==> config.mk <==
export PLATFORM = ihp-sg13g2
export DESIGN_NAME = div_wb_queue
export DESIGN_NICKNAME = d
export VERILOG_FILES = /design/src/rtl/div_wb_queue.sv
export SDC_FILE = /design/constraint.sdc
export NUM_CORES = 1
export LEC_CHECK = 0
export BUFFER_PORTS_ARGS = -buffer_cell sg13g2_buf_2
export CAP_MARGIN = 20
export CORE_ASPECT_RATIO = 1.2
export CORE_UTILIZATION = 54
export CTS_CLUSTER_SIZE = 8
export DETAILED_ROUTE_END_ITERATION = 8
export PLACE_DENSITY = 0.77
export SETUP_SLACK_MARGIN = 0.05
export SLEW_MARGIN = 25
export SYNTH_ARGS = -nofsm -noshare
export SYNTH_HDL_FRONTEND = slang
export SYNTH_SLANG_ARGS = --single-unit
==> constraint.sdc <==
create_clock -name clk -period 2 [get_ports clk]
set_clock_uncertainty 0.1 [all_clocks]
set_input_delay 0.3 -clock clk [delete_from_list [all_inputs] [get_ports clk]]
set_output_delay 0.3 -clock clk [all_outputs]
set_load 0.05 [all_outputs]
==> src/rtl/div_wb_queue.sv <==
// div_wb_queue: in-order compacting result buffer between the divider and the CDB.
// Slot 0 is the head; slots 0..occupancy-1 hold valid entries.
module div_wb_queue #(
  parameter int unsigned ROB_LEN   = 16,
  parameter int unsigned ROB_IDX_W = $clog2(ROB_LEN),
  parameter int unsigned DEPTH     = 4
) (
  input  logic                         clk,
  input  logic                         rst,
  input  logic                         in_valid,
  input  logic [ROB_IDX_W-1:0]         in_rob_idx,
  input  logic [6:0]                   in_rd,
  input  logic [31:0]                  in_data,
  output logic                         in_ready,
  input  logic                         mispredict,
  input  logic [ROB_LEN-1:0]           flush_mask,
  output logic                         cdb_req,
  output logic [ROB_IDX_W-1:0]         cdb_rob_idx,
  output logic [6:0]                   cdb_rd,
  output logic [31:0]                  cdb_data,
  input  logic                         cdb_gnt,
  output logic [$clog2(DEPTH+1)-1:0]   occupancy
);

  localparam int unsigned OCC_W  = $clog2(DEPTH + 1);
  localparam int unsigned IDX_W  = $clog2(DEPTH);
  localparam int unsigned RD_W   = 7;
  localparam int unsigned DATA_W = 32;

  logic [ROB_IDX_W-1:0] r_rob  [DEPTH];
  logic [RD_W-1:0]      r_rd   [DEPTH];
  logic [DATA_W-1:0]    r_data [DEPTH];
  logic [OCC_W-1:0]     r_occ;

  logic [ROB_IDX_W-1:0] w_n_rob  [DEPTH];
  logic [RD_W-1:0]      w_n_rd   [DEPTH];
  logic [DATA_W-1:0]    w_n_data [DEPTH];
  logic [OCC_W-1:0]     w_n_cnt;
  logic                 w_keep;
  logic                 w_push;
  logic                 w_pop;

  // Handshake and head request; a head being flushed this cycle never requests.
  always_comb begin
    in_ready    = (r_occ != OCC_W'(DEPTH));
    cdb_req     = (r_occ != '0) && !(mispredict && flush_mask[r_rob[0]]);
    w_push      = in_valid && in_ready;
    w_pop       = cdb_req && cdb_gnt;
    cdb_rob_idx = r_rob[0];
    cdb_rd      = r_rd[0];
    cdb_data    = r_data[0];
    occupancy   = r_occ;
  end

  // Next state: drop popped head and flushed entries, compact, then append the push.
  always_comb begin
    w_n_rob  = r_rob;
    w_n_rd   = r_rd;
    w_n_data = r_data;
    w_n_cnt  = '0;
    w_keep   = 1'b0;
    for (int i = 0; i < int'(DEPTH); i++) begin
      w_keep = (OCC_W'(i) < r_occ)
               && !(w_pop && (i == 0))
               && !(mispredict && flush_mask[r_rob[i]]);
      if (w_keep) begin
        w_n_rob[IDX_W'(w_n_cnt)]  = r_rob[i];
        w_n_rd[IDX_W'(w_n_cnt)]   = r_rd[i];
        w_n_data[IDX_W'(w_n_cnt)] = r_data[i];
        w_n_cnt = w_n_cnt + OCC_W'(1);
      end
    end
    if (w_push && !(mispredict && flush_mask[in_rob_idx])) begin
      w_n_rob[IDX_W'(w_n_cnt)]  = in_rob_idx;
      w_n_rd[IDX_W'(w_n_cnt)]   = in_rd;
      w_n_data[IDX_W'(w_n_cnt)] = in_data;
      w_n_cnt = w_n_cnt + OCC_W'(1);
    end
  end

  // Queue storage and count; reset discards everything, including a pending grant.
  always_ff @(posedge clk) begin
    if (rst) begin
      r_occ <= '0;
      for (int i = 0; i < int'(DEPTH); i++) begin
        r_rob[i]  <= '0;
        r_rd[i]   <= '0;
        r_data[i] <= '0;
      end
    end else begin
      r_occ  <= w_n_cnt;
      r_rob  <= w_n_rob;
      r_rd   <= w_n_rd;
      r_data <= w_n_data;
    end
  end

endmodule

; Yosys cells after proc, flatten, opt, wreduce, memory -nomap -nowiden
; Cells that the tools add are included.
[totals]
regBits = 175
out_inout_bits = 48
word_cells = 127
[op_classes]
addsub = 4
order_cmp = 17
eq_ne = 1
n_mux = 63
n_bitwise = 4
reduce_logical = 25
[ops]
columns = op, count
row1 = $bwmux W128, 4
row2 = $mux W128, 4
row3 = $demux W32 S2, 4
row4 = $mux W32, 4
row5 = $bwmux W28, 4
row6 = $mux W28, 4
row7 = $bwmux W16, 4
row8 = $mux W16, 4
row9 = $demux W7 S2, 4
row10 = $demux W4 S2, 4
row11 = $mux W7, 4
row12 = $lt A4 B5 Y1 const B, 5
row13 = $bmux W1 S4, 5
row14 = $logic_and A1 B1 Y1, 18
row15 = $mux W4, 4
row16 = $add A3 B1 Y3 const B, 4
row17 = $ge A3 B3 Y1 const B, 4
row18 = $lt A3 B1 Y1 const B, 4
row19 = $mux W3, 4
row20 = $not A2 Y3, 4
row21 = $logic_not A1 Y1, 6
row22 = $lt A1 B3 Y1 const A, 2
row23 = $lt A2 B3 Y1 const A, 2
row24 = $mux W1, 6
row25 = 2 further kinds, 2

; Depth between registers and ports, before layout
; Gate-level depths: netlist of the first run.
[depth]
word_depth = 23
depth_mapped = 15
mapped_depth_nobuf = 9

; Least setup slack after synthesis of the first run
; Ideal clock, no wire load.
[synth_timing]
path_type = input to register
startpoint = input in_rob_idx[2]
endpoint = register r_data[84] (netlist bit)
setup_ns = 0.138
arrival_ns = 1.708
t_required_ns = 1.762
slack_ns = 0.054
cell_stages = 12
n_path_buf = 5
cell_sequence = buf_2 > mux4_1 > mux2_1 > nand3_1 > nand4_1 > buf_1 > buf_1 > a221oi_1 > buf_4 > buf_8 > nand2_1 > a221oi_1
[synth_via]
elab_chain_len = 6
[synth_rtl]
columns = item, line_no
row1 = start: declaration, 11  ; input logic [ROB_IDX_W-1:0] in_rob_idx,
row2 = $bmux W1 S4, 73  ; if (w_push && !(mispredict && flush_mask[in_rob_idx])) begin
row3 = $mux W1 (not written as such), 73
row4 = $logic_and A1 B1 Y1, 73
row5 = $logic_not A1 Y1, 73
row6 = $logic_and A1 B1 Y1, 73
row7 = $mux W128, 73
row8 = end signal: assignment, 94  ; r_data <= w_n_data;
row9 = end: declaration, 32  ; logic [DATA_W-1:0] r_data [DEPTH];
; Every way passes these cells. The select of a mux whose other input is x is not followed.
; A chain may end at the register's enable or synchronous reset.

; Worst setup path in the final report of the first run
[layout_timing]
startpoint = register r_rob (netlist bit cdb_rob_idx[2])
endpoint = register r_data[64] (netlist bit)
[layout_via]
elab_chain_len = 23
word_cells_on_any_way = 48
classes_between = add/sub (3) / order compare (8) / mux (22) / bitwise (4) / reduce/logical (11)
[layout_rtl]
columns = item, line_no
row1 = start: declaration, 30  ; logic [ROB_IDX_W-1:0] r_rob [DEPTH];
row2 = start signal: assignment, 92  ; r_rob <= w_n_rob;
row3 = $bmux W1 S4 (*), "46, 65"
row4 = $mux W1 (not written as such) (*), "46, 65"
row5 = $logic_and A1 B1 Y1 (*), "46, 65"
row6 = $logic_not A1 Y1 (*), "46, 65"
row7 = $logic_and A1 B1 Y1, 46  ; cdb_req = (r_occ != '0) && !(mispredict && flush_mask[r_rob[0]]);
row8 = $logic_and A1 B1 Y1, 48  ; w_pop = cdb_req && cdb_gnt;
row9 = $logic_not A1 Y1, 64  ; && !(w_pop && (i == 0))
row10 = $logic_and A1 B1 Y1, 64
row11 = (+7 left out), n/a
row12 = "$mux W3, or another cell as far along", 66  ; if (w_keep) begin
row13 = "$not A2 Y3 (not written as such), or another cell as far along", 76  ; w_n_data[IDX_W'(w_n_cnt)] = in_data;
row14 = "$ge A3 B3 Y1 (not written as such), or another cell as far along", 76
row15 = "$logic_and A1 B1 Y1 (not written as such), or another cell as far along", 76
row16 = $mux W32 (not written as such) / $bwmux W128 (equally long branches), "76, 69"
row17 = $demux W32 S2 / $mux W128 (equally long branches), "76, 66"
row18 = $bwmux W128, 76
row19 = $mux W128 (*), 73
; Every way passes the cells marked *; elsewhere a longest branch is shown, timed or not. The select of a mux whose other input is x is not followed.

==> results_dict.tcl, run 1 <==
set metrics [dict create \
    io_buffers 111 \
    synth_area_per_cell_um2 15.0 \
    ir_worst_vdd_uv 9500 \
    die_y_um 244 \
    max_freq_mhz 425 \
    path_class "register to register" \
    stdcell_area_mm2 0.0284 \
    ys.warnings.count 1 \
    hp-class "input port to register" \
    r2r_start "cdb_rob_idx[2]$_SDFF_PP0_" \
    critPathMaxFanout 8 \
    wl_per_cell_um 32.5 \
    drc 0 \
    cp-start-kind "register" \
    drt-initial-drc-count 1400 \
    r2r_slack_ps -350 \
    synth_area_leaders "dfrbpq_1 44%, mux2_1 6.8%, nand2_1 6.4%, o21ai_1 4.8%, a21oi_1 4.7%" \
    syn_area_mm2 0.0196 \
    leakagePower_nw 752 \
    clkSlewWorstSetupHoldPaths_ps 30 \
    final_max_slew_viol_count 0 \
    fillers 1211 \
    areaGrowthSynthToFinish_pct 44.6 \
    start_util 0.553 \
    cpPeakStageDelay_ps 260 \
    wl_metal3_um 22200 \
    synth_compound_area_frac 0.179 \
    grt_pass1_vias 11095 \
    period_minus_slack_ps 2350 \
    cap_viol_max_count 0 \
    required_ps 2080 \
    arrival_ps 2440 \
    placed_area_mm2 0.0237 \
    numCtsBuffers 49 \
    die_w_um 209 \
    relSlewSlack 0.886 \
    dp_hpwl_um 34500 \
    viasPerCell 6.71 \
    setup_violations 172 \
    worst_slack_ps -353 \
    grt_pass1_wl_um 78700 \
    detail-route-antenna-nets 0 \
    taps 0 \
    dp_cells 1686 \
    finalCritPeriodShare 1.18 \
    syn_inst 1305 \
    layout-drive-gt1-share 0.280 \
    worstPathCellList "buf_8 -> mux2_1 -> nor2_1 -> nor4_2 -> nor4_2 -> xor2_1 -> nand2_1 -> a221oi_1 -> buf_4 -> buf_8 -> nand2_1 -> a221oi_1" \
    crit_path_start "cdb_rob_idx[2]$_SDFF_PP0_" \
    fin_cells 1811 \
    grt_max_degree 17 \
    synthMuxAreaShare 0.0927 \
    track_usage 0.133 \
    die_area_mm2 0.0510 \
    clk_path_buf_depth 3 \
    tightest_slew_ps 287 \
    antenna_cells 0 \
    drt-metal2-wl_um 28500 \
    reg2regPathDepth 12 \
    antenna_found_initial 0 \
    holdWs_ps 23.7 \
    finalNetCount 1862 \
    synth_flop_cell "dfrbpq_1" \
    cts.sinks 175 \
    yosysTopAreaCell "dfrbpq_1" \
    synth_common_cells "175 x dfrbpq_1, 173 x nand2_1, 138 x inv_1, 103 x o21ai_1, 101 x a21oi_1" \
    core_area_mm2 0.0355 \
    first_pass_iters 5 \
    synth_seq_cells 175 \
    violations "fanout limit, setup timing" \
    ctsHtreeMaxLevel 5 \
    synth_cell_type_count 33 \
    power_density_mw_per_mm2 344 \
    cp_top_family "simple AND/OR/NAND/NOR gates" \
    synthXorXnorAreaFrac 0.00370 \
    wirelength_um 58800 \
    cpMaxStageDelayCell "a221oi_1" \
    rows 54 \
    crit_buf_inv 3 \
    final_hold_viol_count 0 \
    clock_latency_ps 380 \
    outcome "finished, violations left" \
    ios 112 \
    synth_top_cell_area_share 0.437 \
    vias 12160 \
    holdPathStages 3 \
    route.metal4.wl_um 7890 \
    synth_comb_area_leader "compound AO/OA/AOI/OAI gates" \
    yosysSeqAreaShare 0.437 \
    drv_fanout 1 \
    grt-ovfl-total 0 \
    cts_root_buf "buf_8" \
    synth_simple_gate_area_frac 0.168 \
    r2r-end "r_data[64]$_SDFF_PP0_" \
    hold_path_startpoint "in_data[4]" \
    holdPathEnd "r_data[4]$_SDFF_PP0_" \
    gp_congestion 0.535 \
    rsz0062_at_grt "yes" \
    yosysMostFrequentCell "dfrbpq_1" \
    cts_tree "built" \
    worst_setup_path_end_kind "register" \
]
[repair_timing]
action | CTS | global route
gates resized for setup | 194 | 129
setup buffers | 32 | 36
gates cloned | 0 | 0
setup endpoints to repair | 173 | 174
hold endpoints to repair | 3 | 0
pin swaps | 116 | 90
hold buffers | 3 | 0
[kinds of logic after synthesis]
family          after synthesis
buf+inv                     304
flops                       175
xor+xnor                      5
other cells                   1
simple gates                394
compound gates              340
mux                          86
[cell type report]
cell class	instances	area (µm²)	area share
sequential	175	8580	0.302
clock buffer	49	1500	0.0530
tie	175	1270	0.0448
clock inverter	15	81.6	0.00288
inverter	138	751	0.0265
multi-input combinational	825	9360	0.330
timing repair buffer	434	6830	0.241
[sequential cells by signal (all words and copies together) (netlist names)]
name         count
cdb_rd           7
r_rob           12
r_data          96
r_rd            21
cdb_rob_idx      4
occupancy        3
cdb_data        32
[placed cells by master, fill, tap and decap left out, drive strengths merged, types with 8 or more instances in the layout]
master  Yosys  final
buf       166    480
nand2     182    182
tiehi       1    175
dfrbpq    175    175
inv       138    153
o21ai     103    103
a21oi     102    102
a22oi      82     82
mux2       73     73
nand2b     55     55
nor2       50     50
a221oi     48     48
nand4      32     32
nor2b      30     30
nor3       18     18
mux4       13     13
nand3       8      8
and2        8      8
[metal layers]
| layer | up-vias | track usage | part of all wire |
|---|---|---|---|
| Metal2 | 5670 | 0.357 | 0.48 |
| Metal3 | 1043 | 0.183 | 0.38 |
| Metal5 | - | 0 | 0.0036 |
| Metal4 | 32 | 0.0153 | 0.13 |
| Metal1 | 5415 | - | - |
[power breakdown]
group          total, mW  switching [mW]  internal, mW
combinational       1.17           0.656         0.508
clock               3.65            1.25          2.40
sequential          4.96          0.0550          4.90
[how the worst max path moves through the flow]
stage          slack, ps  depth (start not counted)                      end
2_1_floorplan         50                         12    r_data[84]$_SDFF_PP0_
3_3_place_gp        -250                         13    r_data[76]$_SDFF_PP0_
3_5_place_dp        -420                         15  cdb_data[28]$_SDFF_PP0_
4_1_cts              -80                         12    r_data[74]$_SDFF_PP0_
5_1_grt             -460                         12    r_data[64]$_SDFF_PP0_
6_report            -350                         12    r_data[64]$_SDFF_PP0_
[tightest hold or removal path: cells and delay by family]
kind	cells	cell delay, ps
AOI/OAI and AO/OA	1	50
buffers and inverters	1	80
and+or+nand+nor	1	30
[per-stage QoR]
stage | setup WS [ps] | total power, mW | util | TNS (ps)
after floorplan | 54.2 | 5.54 | - | 0
after global placement | -246 | 5.87 | 0.667 | -26100
after detailed placement | -418 | 5.89 | 0.667 | -34260
after CTS | -80.7 | 9.58 | 0.769 | -4580
after global routing | -460 | 10.0 | 0.800 | -43820
final | -353 | 9.77 | 0.800 | -27040
Note: power is estimated with default switching activity, not from simulation.
==> run 2, diff against run 1 <==
Settings changed: BUFFER_PORTS_ARGS -buffer_cell sg13g2_buf_2 to unset, CORE_UTILIZATION 54 to 57, DONT_BUFFER_PORTS set to 1.
==> run 2 against run 1 <==
The run ends with hold timing, fanout limit, setup timing unresolved. Critical path depth grew 1. Register-to-register slack gained 90 ps. Sequential power grew 3%. Sequential share of layout area grew 1.9 points. Largest power group unchanged. Clock power is essentially flat. Global-route usage grew 0.11 points. Wire length shrank 13%. Setup slack gained 89 ps.
==> results_dict.tcl, run 2 (synthesis gave the netlist of run 1 again) <==
set metrics [dict create \
    outcome "finished, violations left" \
    violations "hold timing, fanout limit, setup timing" \
    ir_worst_vdd_uv 19200 \
    worst_setup_path_end_kind "register" \
    wirelength_um 51100 \
    reg2regPathDepth 13 \
    power_density_mw_per_mm2 357 \
    die_y_um 238 \
    power_switching_mw 1.83 \
    numCtsBuffers 49 \
    worst_slack_ps -264 \
    worstPathCellList "buf_8 -> mux2_1 -> nor2_2 -> nor4_2 -> nor4_2 -> buf_2 -> xor2_1 -> nand2_1 -> a221oi_1 -> buf_4 -> buf_8 -> nand2_2 -> a221oi_1" \
    arrival_ps 2390 \
    cpMaxStageDelayCell "dfrbpq_2" \
    final_hold_viol_count 89 \
    ios 112 \
    total_power_mw 9.53 \
    antenna_found_initial 0 \
    gp_congestion 0.522 \
    period_minus_slack_ps 2260 \
    die_area_mm2 0.0487 \
    first_pass_iters 5 \
    tightest_slew_ps 292 \
    start_util 0.580 \
    swShare 0.192 \
    layout_common_cells "175 x tiehi, 170 x dfrbpq_1, 153 x inv_1, 103 x o21ai_1, 97 x buf_8" \
    core_area_mm2 0.0338 \
    detail-route-antenna-nets 0 \
    vias 11033 \
    io_buffers 0 \
    holdPathStages 1 \
    clk_path_buf_depth 3 \
    power.internal_mw 7.70 \
    cpPeakStageDelay_ps 240 \
    dp_hpwl_um 32700 \
    cp-start-kind "register" \
    finalNetCount 1718 \
    leakagePower_nw 718 \
    cts_tree "built" \
    wl_per_cell_um 30.7 \
    setup_violations 173 \
    route.metal4.wl_um 4850 \
    taps 0 \
    hp-class "input port to register" \
    combPwrFrac 0.084 \
    viasPerCell 6.62 \
    final_max_slew_viol_count 0 \
    ctsHtreeMaxLevel 5 \
    antenna_cells 0 \
    grt_pass1_wl_um 76000 \
    dp_cells 1517 \
    relSlewSlack 0.884 \
    cap_viol_max_count 0 \
    placed_area_mm2 0.0220 \
    drc 0 \
    grt-ovfl-total 0 \
    cts_root_buf "buf_8" \
    critPathMaxFanout 6 \
    required_ps 2120 \
    path_class "register to register" \
    cp_top_family "buffers and inverters" \
    grt_max_degree 94 \
    die_w_um 204 \
    largest_reg_flops 96 \
    cp.depth 13 \
    grt_pass1_vias 10577 \
    rows 53 \
    regMostFlops "r_data" \
    drt-initial-drc-count 1065 \
    drt-metal2-wl_um 26200 \
    wl_metal3_um 20100 \
    drv_fanout 1 \
    rsz0062_at_grt "yes" \
    track_usage 0.134 \
    crit_buf_inv 4 \
    fillers 1202 \
    holdWs_ps -105 \
    stdcell_area_mm2 0.0267 \
    fin_cells 1667 \
    clkSlewWorstSetupHoldPaths_ps 30 \
    final_common_cell "tiehi" \
    cts.sinks 175 \
    finalCritPeriodShare 1.13 \
    r2r_slack_ps -260 \
    max_freq_mhz 442 \
    layout-drive-gt1-share 0.218 \
    areaGrowthSynthToFinish_pct 36.2 \
    p_clk_frac 0.381 \
    clock_latency_ps 380 \
    seqPwrFrac 0.535 \
]
## run 2: cell types whose count changed in the layout (fill, tap and decap cells not counted), moves of 16 or more
cell           before  now
buf_1             140   95
buf_2             145   30
buf_8             113   97
nand2_1           115   89
nand2_2            67   93
dlygate4sd3_1       3   44
## run 2: routing by layer
metal / vias to the layer above / part of all wire / global-route usage
Metal2: 5147 / 0.51 / 0.358
Metal5: - / 0.00049 / 0
Metal3: 750 / 0.39 / 0.186
Metal4: 8 / 0.095 / 0.0104
Metal1: 5128 / - / -
## run 2: power groups by stage
stage,clock (mW),combinational [mW],sequential [mW]
after floorplan,0,0.565,4.97
after global placement,0,0.534,5.14
after detailed placement,0,0.545,5.14
after CTS,3.61,0.740,5.10
after global routing,3.80,0.852,5.11
final,3.64,0.799,5.10
## run 2: worst paths after layout
check                                 start                    end
setup / recovery  cdb_rob_idx[2]$_SDFF_PP0_  r_data[69]$_SDFF_PP0_
hold / removal                          rst     r_rd[4]$_SDFF_PP0_
setup reg to reg  cdb_rob_idx[2]$_SDFF_PP0_  r_data[69]$_SDFF_PP0_
hold reg to reg       r_data[65]$_SDFF_PP0_  r_data[65]$_SDFF_PP0_
## run 2: what timing repair did
| action | in CTS | in global routing |
|---|---|---|
| endpoints found under the hold margin | 141 | 85 |
| cloned | 0 | 0 |
| setup buffers | 32 | 13 |
| hold buffers | 42 | 2 |
| pin swaps | 201 | 39 |
| resized for setup | 235 | 44 |
| setup endpoints to repair | 174 | 176 |
## run 2: layout make-up
class                      count  area, µm²  area share
multi-input combinational    825       9320       0.349
sequential                   175       8580       0.321
timing repair buffer         290       5220       0.195
clock buffer                  49       1500      0.0563
tie                          175       1270      0.0475
inverter                     138        751      0.0281
clock inverter                15       81.6     0.00306
## run 2: per-stage QoR
step / setup WS (ps) / utilization / setup TNS [ps]
2_1_floorplan: 54.2 / - / 0
3_3_place_gp: -219 / 0.649 / -24590
3_5_place_dp: -303 / 0.649 / -35060
4_1_cts: -158 / 0.774 / -13350
5_1_grt: -368 / 0.790 / -51530
6_report: -264 / 0.790 / -32730
==> run 3, diff against run 2 <==
Settings changed: CORE_UTILIZATION 57 to 25, PLACE_DENSITY 0.77 to 0.39.
==> run 3 against run 2 <==
The flow still finishes with violations (hold timing, fanout limit, setup timing). Largest cell class unchanged. Global-route usage is 6.1 points lower. Largest power group unchanged. Cell area is 3.8% higher. Clock power is 38% higher. Critical path type unchanged. First-iteration DRC count is 49% lower.
==> results_dict.tcl, run 3 (synthesis gave the netlist of run 1 again) <==
set metrics [dict create \
    outcome "finished, violations left" \
    violations "hold timing, fanout limit, setup timing" \
    grt-ovfl-total 0 \
    placed_area_mm2 0.0224 \
    drt-initial-drc-count 541 \
    regArea_mm2 0.00858 \
    grt_max_degree 92 \
    tns_ps -19590 \
    finalNetCount 1755 \
    grt_pass1_vias 10411 \
    rsz0062_at_grt "yes" \
    reg2regPathDepth 14 \
    layout_common_cells "175 x tiehi, 171 x dfrbpq_1, 153 x inv_1, 106 x buf_1, 103 x o21ai_1" \
    areaGrowthSynthToFinish_pct 41.3 \
    die_area_mm2 0.0994 \
    combPwrFrac 0.073 \
    tightest_slew_ps 303 \
    ctsHtreeMaxLevel 5 \
    taps 0 \
    relSlewSlack 0.879 \
    numCtsBuffers 49 \
    detail-route-antenna-nets 0 \
    cp-start-kind "register" \
    period_minus_slack_ps 2200 \
    grt_pass1_wl_um 81500 \
    cts_root_buf "buf_16" \
    drc 0 \
    ios 112 \
    clk_path_buf_depth 3 \
    holdWs_ps -21.3 \
    die_w_um 291 \
    antenna_found_initial 0 \
    track_usage 0.0732 \
    swShare 0.185 \
    max_freq_mhz 455 \
    cts.sinks 175 \
    wl_per_cell_um 32.5 \
    p_clk_frac 0.459 \
    final_hold_viol_count 62 \
    viasPerCell 5.88 \
    clock_latency_ps 300 \
    fin_cells 1704 \
    final_core_util 0.359 \
    worst_setup_path_end_kind "register" \
    dp_cells 1552 \
    gp_congestion 0.476 \
    regMostFlops "r_data" \
    first_pass_iters 4 \
    total_power_mw 10.9 \
    wirelength_um 55400 \
    dp_hpwl_um 39300 \
    power_switching_mw 2.01 \
    setup_violations 168 \
    antenna_cells 0 \
    arrival_ps 2270 \
    required_ps 2070 \
    ir_worst_vdd_uv 8250 \
    cap_viol_max_count 0 \
    start_util 0.254 \
    largest_reg_flops 96 \
    critPathMaxFanout 7 \
    drv_fanout 1 \
    power.internal_mw 8.90 \
    vias 10018 \
    hp-class "input port to register" \
    dp_slack_ps -298 \
    cts_tree "built" \
    fillers 4984 \
    rows 80 \
    power_density_mw_per_mm2 394 \
    leakagePower_nw 3300 \
    worst_slack_ps -199 \
    path_class "register to register" \
    core_area_mm2 0.0772 \
    stdcell_area_mm2 0.0277 \
    seqPwrFrac 0.467 \
    layout-drive-gt1-share 0.199 \
    io_buffers 0 \
    final_common_cell "tiehi" \
    finalCritPeriodShare 1.10 \
    die_y_um 342 \
    holdPathStages 1 \
    final_max_slew_viol_count 0 \
    clkSlewWorstSetupHoldPaths_ps 20 \
    multi_input_area_mm2 0.00911 \
]
## run 3: final cells by class
class                   count  share of cell area
multi-input cells         825               0.328
flip-flops and latches    175               0.309
repair buffers            327               0.206
clock buffers              49              0.0801
tie cells                 175              0.0458
inverters                 138              0.0271
clock inverters            15             0.00294
## run 3: worst paths after layout
kind,start,end,slack (ps)
min reg2reg,r_data[72]$_SDFF_PP0_,r_data[72]$_SDFF_PP0_,200
min,rst,r_rd[5]$_SDFF_PP0_,-20
max reg2reg,r_rob[6]$_SDFF_PP0_,r_rd[3]$_SDFF_PP0_,-200
max,r_rob[6]$_SDFF_PP0_,r_rd[3]$_SDFF_PP0_,-200
## run 3: critical path: stages (launching register included)
cell and delay, ps:
dfrbpq_2 220, mux4_1 240, nand2b_1 90, a221oi_1 270
buf_8 150, xor2_1 100, buf_2 110, buf_1 80
nand3_1 90, a21oi_2 200, buf_8 150, buf_16 80
buf_1 70, nand2_2 50, a21oi_1 80
## run 3: metal layers
layer / wire length, µm / track usage
Metal2: 28500 / 0.174
Metal5: 18 / 0
Metal4: 1320 / 0.000817
Metal3: 25600 / 0.122
## run 3: timing repair
item | CTS | global route
setup endpoints to repair | 174 | 175
pin swaps | 107 | 50
resized for setup | 175 | 59
hold endpoints to repair | 93 | 17
hold buffers | 41 | 10
setup buffers | 27 | 19
## run 3: power groups by stage
stage	combinational, mW	sequential (mW)	clock (mW)
after floorplan	0.565	4.97	0
after global placement	0.580	5.14	0
after detailed placement	0.578	5.14	0
after CTS	0.752	5.11	5.09
after global routing	0.873	5.12	5.25
final	0.798	5.10	5.01
